`src/rtl/lb_window_gen.sv`:
```
// Builds a 2-row x WIN_W-column sliding stencil from the live pixel stream and the line-buffer delayed row.
// Latency 1 from an accepted pixel to win_valid/line_end; clk_en=0 freezes everything except config writes.
// No backpressure on the input streams; err checker built only with LB_WIN_ERR_CHECK_EN defined.
module lb_window_gen #(
  parameter int DW    = 16,
  parameter int WIN_W = 3
) (
  input  logic                    clk_in,
  input  logic                    reset,
  input  logic                    clk_en,
  input  logic                    config_en,
  input  logic [31:0]             config_addr,
  input  logic [31:0]             config_data,
  output logic [31:0]             read_data,
  input  logic                    flush,
  input  logic [DW-1:0]           cur_in,
  input  logic                    cur_valid,
  input  logic [DW-1:0]           prev_in,
  input  logic                    prev_valid,
  output logic [2*WIN_W*DW-1:0]   win_out,
  output logic                    win_valid,
  output logic                    line_end,
  output logic                    err
);

  localparam int          ROW_BITS  = WIN_W * DW;
  localparam logic [15:0] FIRST_COL = 16'(WIN_W - 1);

  typedef enum logic [1:0] {
    IDLE   = 2'd0,
    PRIME  = 2'd1,
    STREAM = 2'd2
  } state_t;

  state_t              state_q, state_d;
  logic [15:0]         w_q, w_d;
  logic                enable_q, enable_d;
  logic [ROW_BITS-1:0] row0_q, row0_d;
  logic [ROW_BITS-1:0] row1_q, row1_d;
  logic [15:0]         col_q, col_d;
  logic [15:0]         row_cnt_q, row_cnt_d;
  logic                win_valid_q, win_valid_d;
  logic                line_end_q, line_end_d;

  logic cfg_wr;
  logic adv;
  logic last_col;

  assign cfg_wr   = config_en && (config_addr[7:0] == 8'h00);
  // A pixel arriving together with flush is discarded.
  assign adv      = clk_en && enable_q && cur_valid && !flush && (state_q != IDLE);
  // W=0 makes W-1 = 16'hFFFF, so the column counter wraps naturally at 65536.
  assign last_col = (col_q == (w_q - 16'd1));

  always_comb begin
    state_d     = state_q;
    w_d         = w_q;
    enable_d    = enable_q;
    row0_d      = row0_q;
    row1_d      = row1_q;
    col_d       = col_q;
    row_cnt_d   = row_cnt_q;
    win_valid_d = win_valid_q;
    line_end_d  = line_end_q;

    if (clk_en) begin
      win_valid_d = 1'b0;
      line_end_d  = 1'b0;
      if (flush) begin
        row0_d    = '0;
        row1_d    = '0;
        col_d     = '0;
        row_cnt_d = '0;
        state_d   = enable_q ? PRIME : IDLE;
      end else begin
        case (state_q)
          IDLE:    if (enable_q) state_d = PRIME;
          PRIME:   if (adv && prev_valid) state_d = STREAM;
          STREAM:  state_d = STREAM;
          default: state_d = IDLE;
        endcase

        if (adv) begin
          // Newest column enters at the top; prev row shifts even when prev_valid is low.
          row0_d      = {prev_in, row0_q[ROW_BITS-1:DW]};
          row1_d      = {cur_in,  row1_q[ROW_BITS-1:DW]};
          // Only a full window of same-row columns with a valid upper row qualifies.
          win_valid_d = prev_valid && (col_q >= FIRST_COL);
          line_end_d  = last_col;
          if (last_col) begin
            col_d = '0;
            if (row_cnt_q != 16'hFFFF) row_cnt_d = row_cnt_q + 16'd1;
          end else begin
            col_d = col_q + 16'd1;
          end
        end
      end
    end

    // Config writes bypass clk_en and take precedence over the column advance.
    if (cfg_wr) begin
      w_d      = config_data[15:0];
      enable_d = config_data[16];
      col_d    = '0;
      if (!config_data[16]) state_d = IDLE;
    end
  end

  always_ff @(posedge clk_in) begin
    if (reset) begin
      state_q     <= IDLE;
      w_q         <= '0;
      enable_q    <= 1'b0;
      row0_q      <= '0;
      row1_q      <= '0;
      col_q       <= '0;
      row_cnt_q   <= '0;
      win_valid_q <= 1'b0;
      line_end_q  <= 1'b0;
    end else begin
      state_q     <= state_d;
      w_q         <= w_d;
      enable_q    <= enable_d;
      row0_q      <= row0_d;
      row1_q      <= row1_d;
      col_q       <= col_d;
      row_cnt_q   <= row_cnt_d;
      win_valid_q <= win_valid_d;
      line_end_q  <= line_end_d;
    end
  end

`ifdef LB_WIN_ERR_CHECK_EN
  logic err_q, err_d;

  // Upper row ahead of the live row, or upper row dropping out mid-stream.
  always_comb begin
    err_d = err_q;
    if (clk_en) begin
      if (flush) begin
        err_d = 1'b0;
      end else if ((enable_q && prev_valid && !cur_valid) ||
                   (adv && (state_q == STREAM) && !prev_valid)) begin
        err_d = 1'b1;
      end
    end
  end

  always_ff @(posedge clk_in) begin
    if (reset) begin
      err_q <= 1'b0;
    end else begin
      err_q <= err_d;
    end
  end

  assign err = err_q;
`else
  assign err = 1'b0;
`endif

  assign win_out   = {row1_q, row0_q};
  assign win_valid = win_valid_q;
  assign line_end  = line_end_q;
  assign read_data = {err, 14'b0, enable_q, w_q};

  logic unused_cfg_bits;
  assign unused_cfg_bits = ^{config_addr[31:8], config_data[31:17]};

endmodule

```
`config.mk`:
```
export PLATFORM = asap7
export DESIGN_NAME = lb_window_gen
export DESIGN_NICKNAME = d
export VERILOG_FILES = /design/src/rtl/lb_window_gen.sv
export SDC_FILE = /design/constraint.sdc
export NUM_CORES = 1
export LEC_CHECK = 0
export BUFFER_PORTS_ARGS = -buffer_cell BUFx2_ASAP7_75t_R
export CORE_MARGIN = 1.5
export CORE_UTILIZATION = 45
export CORNER = BC
export DETAILED_ROUTE_END_ITERATION = 10
export PLACE_DENSITY = 0.72
export SETUP_SLACK_MARGIN = 30.0
export SLEW_MARGIN = 40
export SYNTH_ARGS = -nofsm -noshare
export SYNTH_HDL_FRONTEND = slang
export SYNTH_SLANG_ARGS = --single-unit
```
`constraint.sdc`:
```
# times in ps, capacitances in fF
create_clock -name clk_in -period 440 [get_ports clk_in]
set_input_delay 66 -clock clk_in [delete_from_list [all_inputs] [get_ports clk_in]]
set_output_delay 66 -clock clk_in [all_outputs]
set_load 2 [all_outputs]
```
# Yosys cells after proc, flatten, opt, wreduce, memory -nomap -nowiden
# Index checks and enable logic that the tools add are counted.
# word_totals
n_memories	0
rom_bits	0
latchBits	0
elab_cells	47
register_bits	133
output_inout_bits	131
ramBits	0
# op_classes
bitwise_logic	0
add_sub_neg	2
n_shift	0
n_eq_ne	3
multipliers	0
order_cmp	1
n_div	0
reduce_logical	14
muxes	19
# ops
cell	n
48-bit 2-to-1 mux	4
16-bit 2-to-1 mux	3
16-bit by 1-bit adder with 16-bit output, second input constant	1
16-bit == test	1
16-bit by 2-bit greater-or-equal comparator with 1-bit output, second input constant	1
16-bit by 1-bit subtractor with 16-bit output, second input constant	1
2-bit 2-to-1 mux	6
8-bit logical NOT	1
1-bit logical AND	7
2-bit one-hot mux with 3 select lines	1
1-bit 2-to-1 mux	5
2-bit nonzero test	2
2-bit by 1-bit == test with 1-bit output, second input constant	1
2-bit == test, second input constant	1
2-bit logical NOT	1
2-bit AND reduction	1
2-bit OR reduction	1
1-bit logical NOT	1

# Longest topological paths before layout
# Gate-level depths: netlist (run 1).
# logic_depth
depth_word	11
depth_mapped	10

# Least setup slack after synthesis (run 1)
# Ideal clock, no wire load.
# synth_path
kind	register -> register
from	reg w_q[2]
to	reg col_q[14]
required_ps	433.0
stages_incl_launch_ff	11
arrival_time_ps	270.5
synth_period_minus_slack_ps	277.4
setup_slack_ps	162.6
cell_sequence	DFFHQNx1 -> BUFx6f -> AND4x1 -> BUFx6f -> AND5x1 -> XNOR2x2 -> AO221x1 -> OR5x1 -> BUFx6f -> OA211x2 -> OA21x2
# synth_between
elab_chain_cells	5
# synth_lines
item	line_no	rtl
start: declaration	36	logic [15:0] w_q, w_d;
start signal: assignment	122	w_q <= w_d;
16-bit by 1-bit subtractor with 16-bit output	53	assign last_col = (col_q == (w_q - 16'd1));
16-bit == test	53	
16-bit 2-to-1 mux	90	if (last_col) begin
16-bit 2-to-1 mux	83	if (adv) begin
16-bit 2-to-1 mux	69	if (flush) begin
end signal: assignment	126	col_q <= col_d;
end: declaration	40	logic [15:0] col_q, col_d;
# No other way between the ends. The select of a mux whose other input is x is not followed.
# A chain may end at the register's enable or synchronous reset.

# Worst setup path after layout (run 1)
# layout_path
from	reg w_q[1]
to	reg col_q[10]
# Same word-level chain as after synthesis.

==> reports/metrics.cfg, run 1 <==
[outcome]
outcome=finished, final reports clean

[drt]
wl_m2_um=867
vias_per_cell=6.69
vias=6927
drt_iter0_markers=185
remaining_drc_errors=0
ant_nets=0
wl_per_cell_um=2.00
routed_wl_um=2070
first_pass_iters=4
wl_m3_um=903
wl_m4_um=185

[worst_hold_path]
holdPathEnd=line_end$_SDFFE_PP0P_
hold_path_depth=2
worstHoldStart=reset
hold_path.class=primary input to flip-flop

[sta]
finalCriticalPeriod_ps=325
relSlewSlack_pct=45.0
fmax_mhz=3080
setup_viol=0
rsz0062_at_grt=false
finalMaxSlewViolations=0
max_slew.worst_pin.slew_ps=176
hold_violations=0
fin_crit_sh_pct=73.9
fin_tns_setup_ps=0
fin_skew_ps=4.27

[placement]
hpwl_um=1490
port_buffers=178
gp_congestion=0.535
dpl_cell_area_um2=108

[setup_path]
reg2reg_depth=7
cp.arrival_ps=381
rr_endpoint=col_q[10]$_SDFFE_PP0P_
worstSetupEndpointType=flip-flop
worst-path-max-fanout=13
r2r_setup_slack_ps=115
r2r-start=w_q[1]$_SDFFE_PP0P_
required_ps=496
slowest_delay_ps=61
crit_buf_inv=0
crit_chain=AND4x1 > AND5x1 > XNOR2x2 > AO221x1 > OR5x1 > OA211x2 > AND2x2
critical_path_class=flip-flop to flip-flop
cp_slowest_cell=DFFHQNx1
cp-start-kind=flip-flop
critical_path.top_delay_family=simple AND/OR/NAND/NOR gates

[layout]
syn_to_final_growth_pct=19.9
mostFrequentLayoutCells=179 x BUFx2, 137 x INVx1, 133 x DFFHQNx1
finalNetCount=1019
final_area_um2=115
antenna_cells=0
final_common_cell=BUFx2
fillers=1104
drive_above_1_share_pct=42.4

[global_route]
grt_max_degree=82
grt_pass1_wl_um=3170
grt_use_total_pct=8.03
grt_pass1_vias=6202
grt.overflow.total=0

[clock_tree]
cts_resized=0
insertion_delay_ps=62
tritoncts=built
clockBufferDepth=2
cts_setup_buffers=0
clockRootBuffer=BUFx4
numCtsBuffers=17
htree_levels=4
hold_buffers=0
clk_pin_slew_ps=14
clock-sinks=133

[floorplanning]
dieHeight_um=17.6
io_pins=234
die_x_um=17.6
core-area_um2=209
rows=53
die_area_um2=311
initial_core_util_pct=46.1

[synth]
yosysUniqueCellTypes=37
synth_warnings=1
synth_top_area_share_pct=40.3
syn_avg_cell_area_um2=0.125
synth_area_um2=96.3
synth.area.top_cells=DFFHQNx1 40%, AND2x2 10%, OAI22x1 9.7%
synth_top_area_cell=DFFHQNx1
synth_seq_cells=133
syn_inst=768
yosysSeqAreaShare_pct=40.3

[pwr]
irDropWorstVdd_mv=2.98
leakage_uw=0.0769
p_per_area_nw_per_um2=9060

[job]
drv_cap=0

## flip-flops by register name, indices dropped and copies added, names as in the netlist
signal,flops
enable_q,1
col_q,16
line_end,1
row0_q,48
row1_q,48
w_q,16
state_q,2
win_valid,1
## area by class of cell
type	count	area (um^2)	area share (%)
flip-flops and latches	133	38.8	33.6
well taps	106	3.09	2.68
tie cells	16	0.700	0.606
clock inverters	11	2.03	1.76
repair buffers	188	14.5	12.6
inverters	138	6.05	5.24
clock buffers	21	4.75	4.12
multi-input cells	422	45.6	39.5
## synth_stat cells, drive strengths merged
library cell    n
XNOR2          16
INV           138
OR2             3
OAI21           4
AO211           1
AOI211          3
NOR2           14
AND5           10
OA22            1
AO32            1
NAND3           2
BUF            74
AO22            1
OA21            9
OR5             6
OAI22          64
OR4             7
AO21           34
AOI21           2
AND4           11
TIELO           1
OA211          21
NAND2          24
OR3            12
DFFHQN        133
XOR2            7
AND2          112
NOR3            3
AND3           48
AO221           6
## cell families after synthesis
group	after synthesis	synth area share, %
AND/OR/NAND/NOR	252	24.3
other	1	0.0454
XOR/XNOR	23	3.86
flip-flops	133	40.3
AO/OA/AOI/OAI	147	19.1
buffers and inverters	212	12.4
## worst reg2reg max path, delay by kind of cell, from the launching register on
family | cells | stage delay (ps)
AO/OA/AOI/OAI | 2 | 65
flip-flops | 1 | 61
XOR/XNOR | 1 | 25
AND/OR/NAND/NOR | 4 | 167
## routing by layer
layer	GRT usage [%]	part of all wire (%)
M7	0	0
M6	0	0
M5	2.81	5.5
M4	3.22	8.9
M3	14.4	44
M2	19.1	42
## worst max path at each step
stage                   startpoint                endpoint  cells after the start
6_report       w_q[1]$_SDFFE_PP0P_  col_q[10]$_SDFFE_PP0P_                      7
5_1_grt        w_q[1]$_SDFFE_PP0P_  col_q[13]$_SDFFE_PP0P_                      7
4_1_cts        w_q[1]$_SDFFE_PP0P_  col_q[10]$_SDFFE_PP0P_                      7
3_5_place_dp   w_q[1]$_SDFFE_PP0P_   col_q[4]$_SDFFE_PP0P_                      7
3_3_place_gp   w_q[1]$_SDFFE_PP0P_   col_q[4]$_SDFFE_PP0P_                      7
2_1_floorplan  w_q[2]$_SDFFE_PP0P_  col_q[14]$_SDFFE_PP0P_                     10
## through the flow
step	hold slack, ps	util, %	total power [uW]	instances	setup WS [ps]
global placement	38.4	51.8	510	1001	120
floorplan	37.2	-	499	783	163
CTS	14.5	55.0	1050	1033	116
global route	13.9	55.3	1070	1035	107
finish	16.7	55.3	1050	1035	115
detailed placement	39.1	51.8	510	1001	120
## power by group
group,internal (uW),switching (uW),total [uW]
logic,14.8,24.1,39.0
clock network,329,222,551
registers,456,0.267,456
total,800,247,1050
No activity file was read; power rests on OpenSTA's default activity.
==> inputs of run 2 (changes only) <==
PLACE_DENSITY = 0.75   (was 0.72)
clock period = 284 ps   (was 440 ps; I/O delays follow)
==> reports/metrics.cfg, run 2 (synthesis gave the netlist of run 1 again) <==
[worst_hold_path]
hold_path_depth=3  ; +1
hold_path.class=primary input to flip-flop

[placement]
port_buffers=178  ; unchanged
hpwl_um=1520  ; +2.2%
dp.cells=1020  ; +1.9%
gp_congestion=0.534  ; -0.22%

[setup_path]
crit_buf_inv=0  ; unchanged
critical_path_class=flip-flop to flip-flop
cp_slowest_cell=DFFHQNx2
worst-path-max-fanout=7  ; -6
worstSetupEndpointType=flip-flop
crit_cells=7  ; unchanged
cp-start-kind=flip-flop
cp.arrival_ps=319  ; -62 ps
reg2reg_depth=7  ; unchanged
required_ps=342  ; -154 ps
critical_path.top_delay_family=simple AND/OR/NAND/NOR gates
slowest_delay_ps=51  ; -11 ps
crit_top_cell=AND2x2
crit_chain=AND2x2 > AND5x2 > XNOR2x2 > AO221x1 > OR5x2 > OA211x2 > AND2x2

[floorplanning]
core-area_um2=209  ; unchanged
die_area_um2=311  ; unchanged
initial_core_util_pct=46.1  ; unchanged
dieHeight_um=17.6  ; unchanged
die_x_um=17.6  ; unchanged
io_pins=234  ; unchanged
rows=53  ; unchanged

[sta]
rsz0062_at_grt=true
fin_skew_ps=6.35  ; +2.09 ps
setup_viol=0  ; unchanged
hold_violations=0  ; unchanged
timing.hold.ws_ps=2.41  ; -14.3 ps
relSlewSlack_pct=69.5  ; +25 points
fmax_mhz=3830  ; +24%
finalCriticalPeriod_ps=261  ; -63.9 ps
max_slew.worst_pin.slew_ps=97.7  ; -78.5 ps
fin_tns_setup_ps=0  ; unchanged
fin_crit_sh_pct=91.9  ; +18 points
finalMaxSlewViolations=0  ; unchanged

[pwr]
p_per_area_nw_per_um2=13300  ; +47%
irDropWorstVdd_mv=5.14  ; +72%
leakage_uw=0.0816  ; +6.1%
total_power_uw=1590  ; +52%

[layout]
top_regs=row0_q: 48 flops, row1_q: 48 flops
final_common_cell=BUFx2
syn_to_final_growth_pct=24.1
fillers=1046  ; -5.3%
fin_cells=1077  ; +4.1%
drive_above_1_share_pct=45.4  ; +3.0 points
final_util_pct=57.2  ; +1.9 points
antenna_cells=0  ; unchanged
mostFrequentLayoutCells=198 x BUFx2, 137 x INVx1, 131 x DFFHQNx1
finalNetCount=1061  ; +4.1%

[drt]
remaining_drc_errors=0  ; unchanged
ant_nets=0  ; unchanged
routed_wl_um=2130  ; +2.9%
vias=7152  ; +3.2%
wl_per_cell_um=1.98  ; -1.1%
first_pass_iters=4  ; unchanged
drt_iter0_markers=178  ; -3.8%
vias_per_cell=6.64  ; -0.78%

[clock_tree]
numCtsBuffers=17  ; unchanged
htree_levels=4  ; unchanged
tritoncts=built
clk_pin_slew_ps=13  ; about the same
clockRootBuffer=BUFx4
insertion_delay_ps=64  ; +2 ps
clockBufferDepth=2  ; unchanged
clock-sinks=133  ; unchanged

[global_route]
grt.overflow.total=0  ; unchanged
grt_use_total_pct=8.21  ; +0.18 points
grt_max_degree=73  ; -11%
grt_pass1_wl_um=3270  ; +2.9%
grt_pass1_vias=6468  ; +4.3%

[outcome]
outcome=finished, final reports clean

[job]
drv_cap=0  ; unchanged

-- run 2: cell count changes in the layout (fill, tap and decap cells not counted), sizes merged --
cell	previous run	this run
BUF	209	249
CKINVDC	4	5
OR5	6	7
-- run 2: layout make-up --
cell class,count,area (um^2),share of cell area [%]
tie cells,16,0.700,0.586
multi-input cells,423,45.9,38.4
clock buffers,20,4.32,3.61
clock inverters,12,2.35,1.97
well taps,106,3.09,2.59
inverters,138,6.05,5.07
flip-flops and latches,133,38.8,32.5
repair buffers,229,18.2,15.2
-- run 2: per-stage QoR --
step                      instance area (um^2)  setup slack (ps)
after floorplan                           97.2              17.5
after global placement                     111              6.79
after detailed placement                   111              4.81
after CTS                                  119              26.0
after global routing                       119              19.8
final                                      119              22.9
-- run 2: final timing paths --
kind	from	endpoint	slack, ps
hold reg to reg	enable_q$_SDFFE_PP0P_	enable_q$_SDFFE_PP0P_	39
setup reg to reg	w_q[9]$_SDFFE_PP0P_	col_q[15]$_SDFFE_PP0P_	23
hold / removal	reset	line_end$_SDFFE_PP0P_	2
setup / recovery	w_q[9]$_SDFFE_PP0P_	col_q[15]$_SDFFE_PP0P_	23
-- run 2: what timing repair did --
| item | in CTS | in global routing |
|---|---|---|
| gates resized for setup | 5 | 0 |
| setup endpoints to repair | 17 | 14 |
| setup buffers | 5 | 0 |
| cloned | 1 | 0 |
| pin swaps | 3 | 1 |
| hold endpoints to repair | 18 | 2 |
| hold buffers | 17 | 2 |
-- run 2: routing by layer --
layer | track usage, % | vias up | wire length [um]
M7 | 0 | - | 0
M6 | 0 | 0 | 0
M5 | 2.97 | 0 | 124
M4 | 3.61 | 118 | 219
M3 | 14.7 | 443 | 926
M2 | 19.2 | 3724 | 860
M1 | - | 2867 | -
-- run 2: report_power, final --
part	internal, uW	total (uW)	leakage [uW]	switching, uW
clock	466	812	0.00519	346
sequential	707	707	0.0220	0.202
combinational	30.0	69.5	0.0544	39.5
total	1200	1590	0.0816	386
-- run 2: tightest hold or removal path: cells and delay by family --
| family | cells | cell delay, ps |
|---|---|---|
| buf+inv | 2 | 25 |
| simple gates | 1 | 9 |
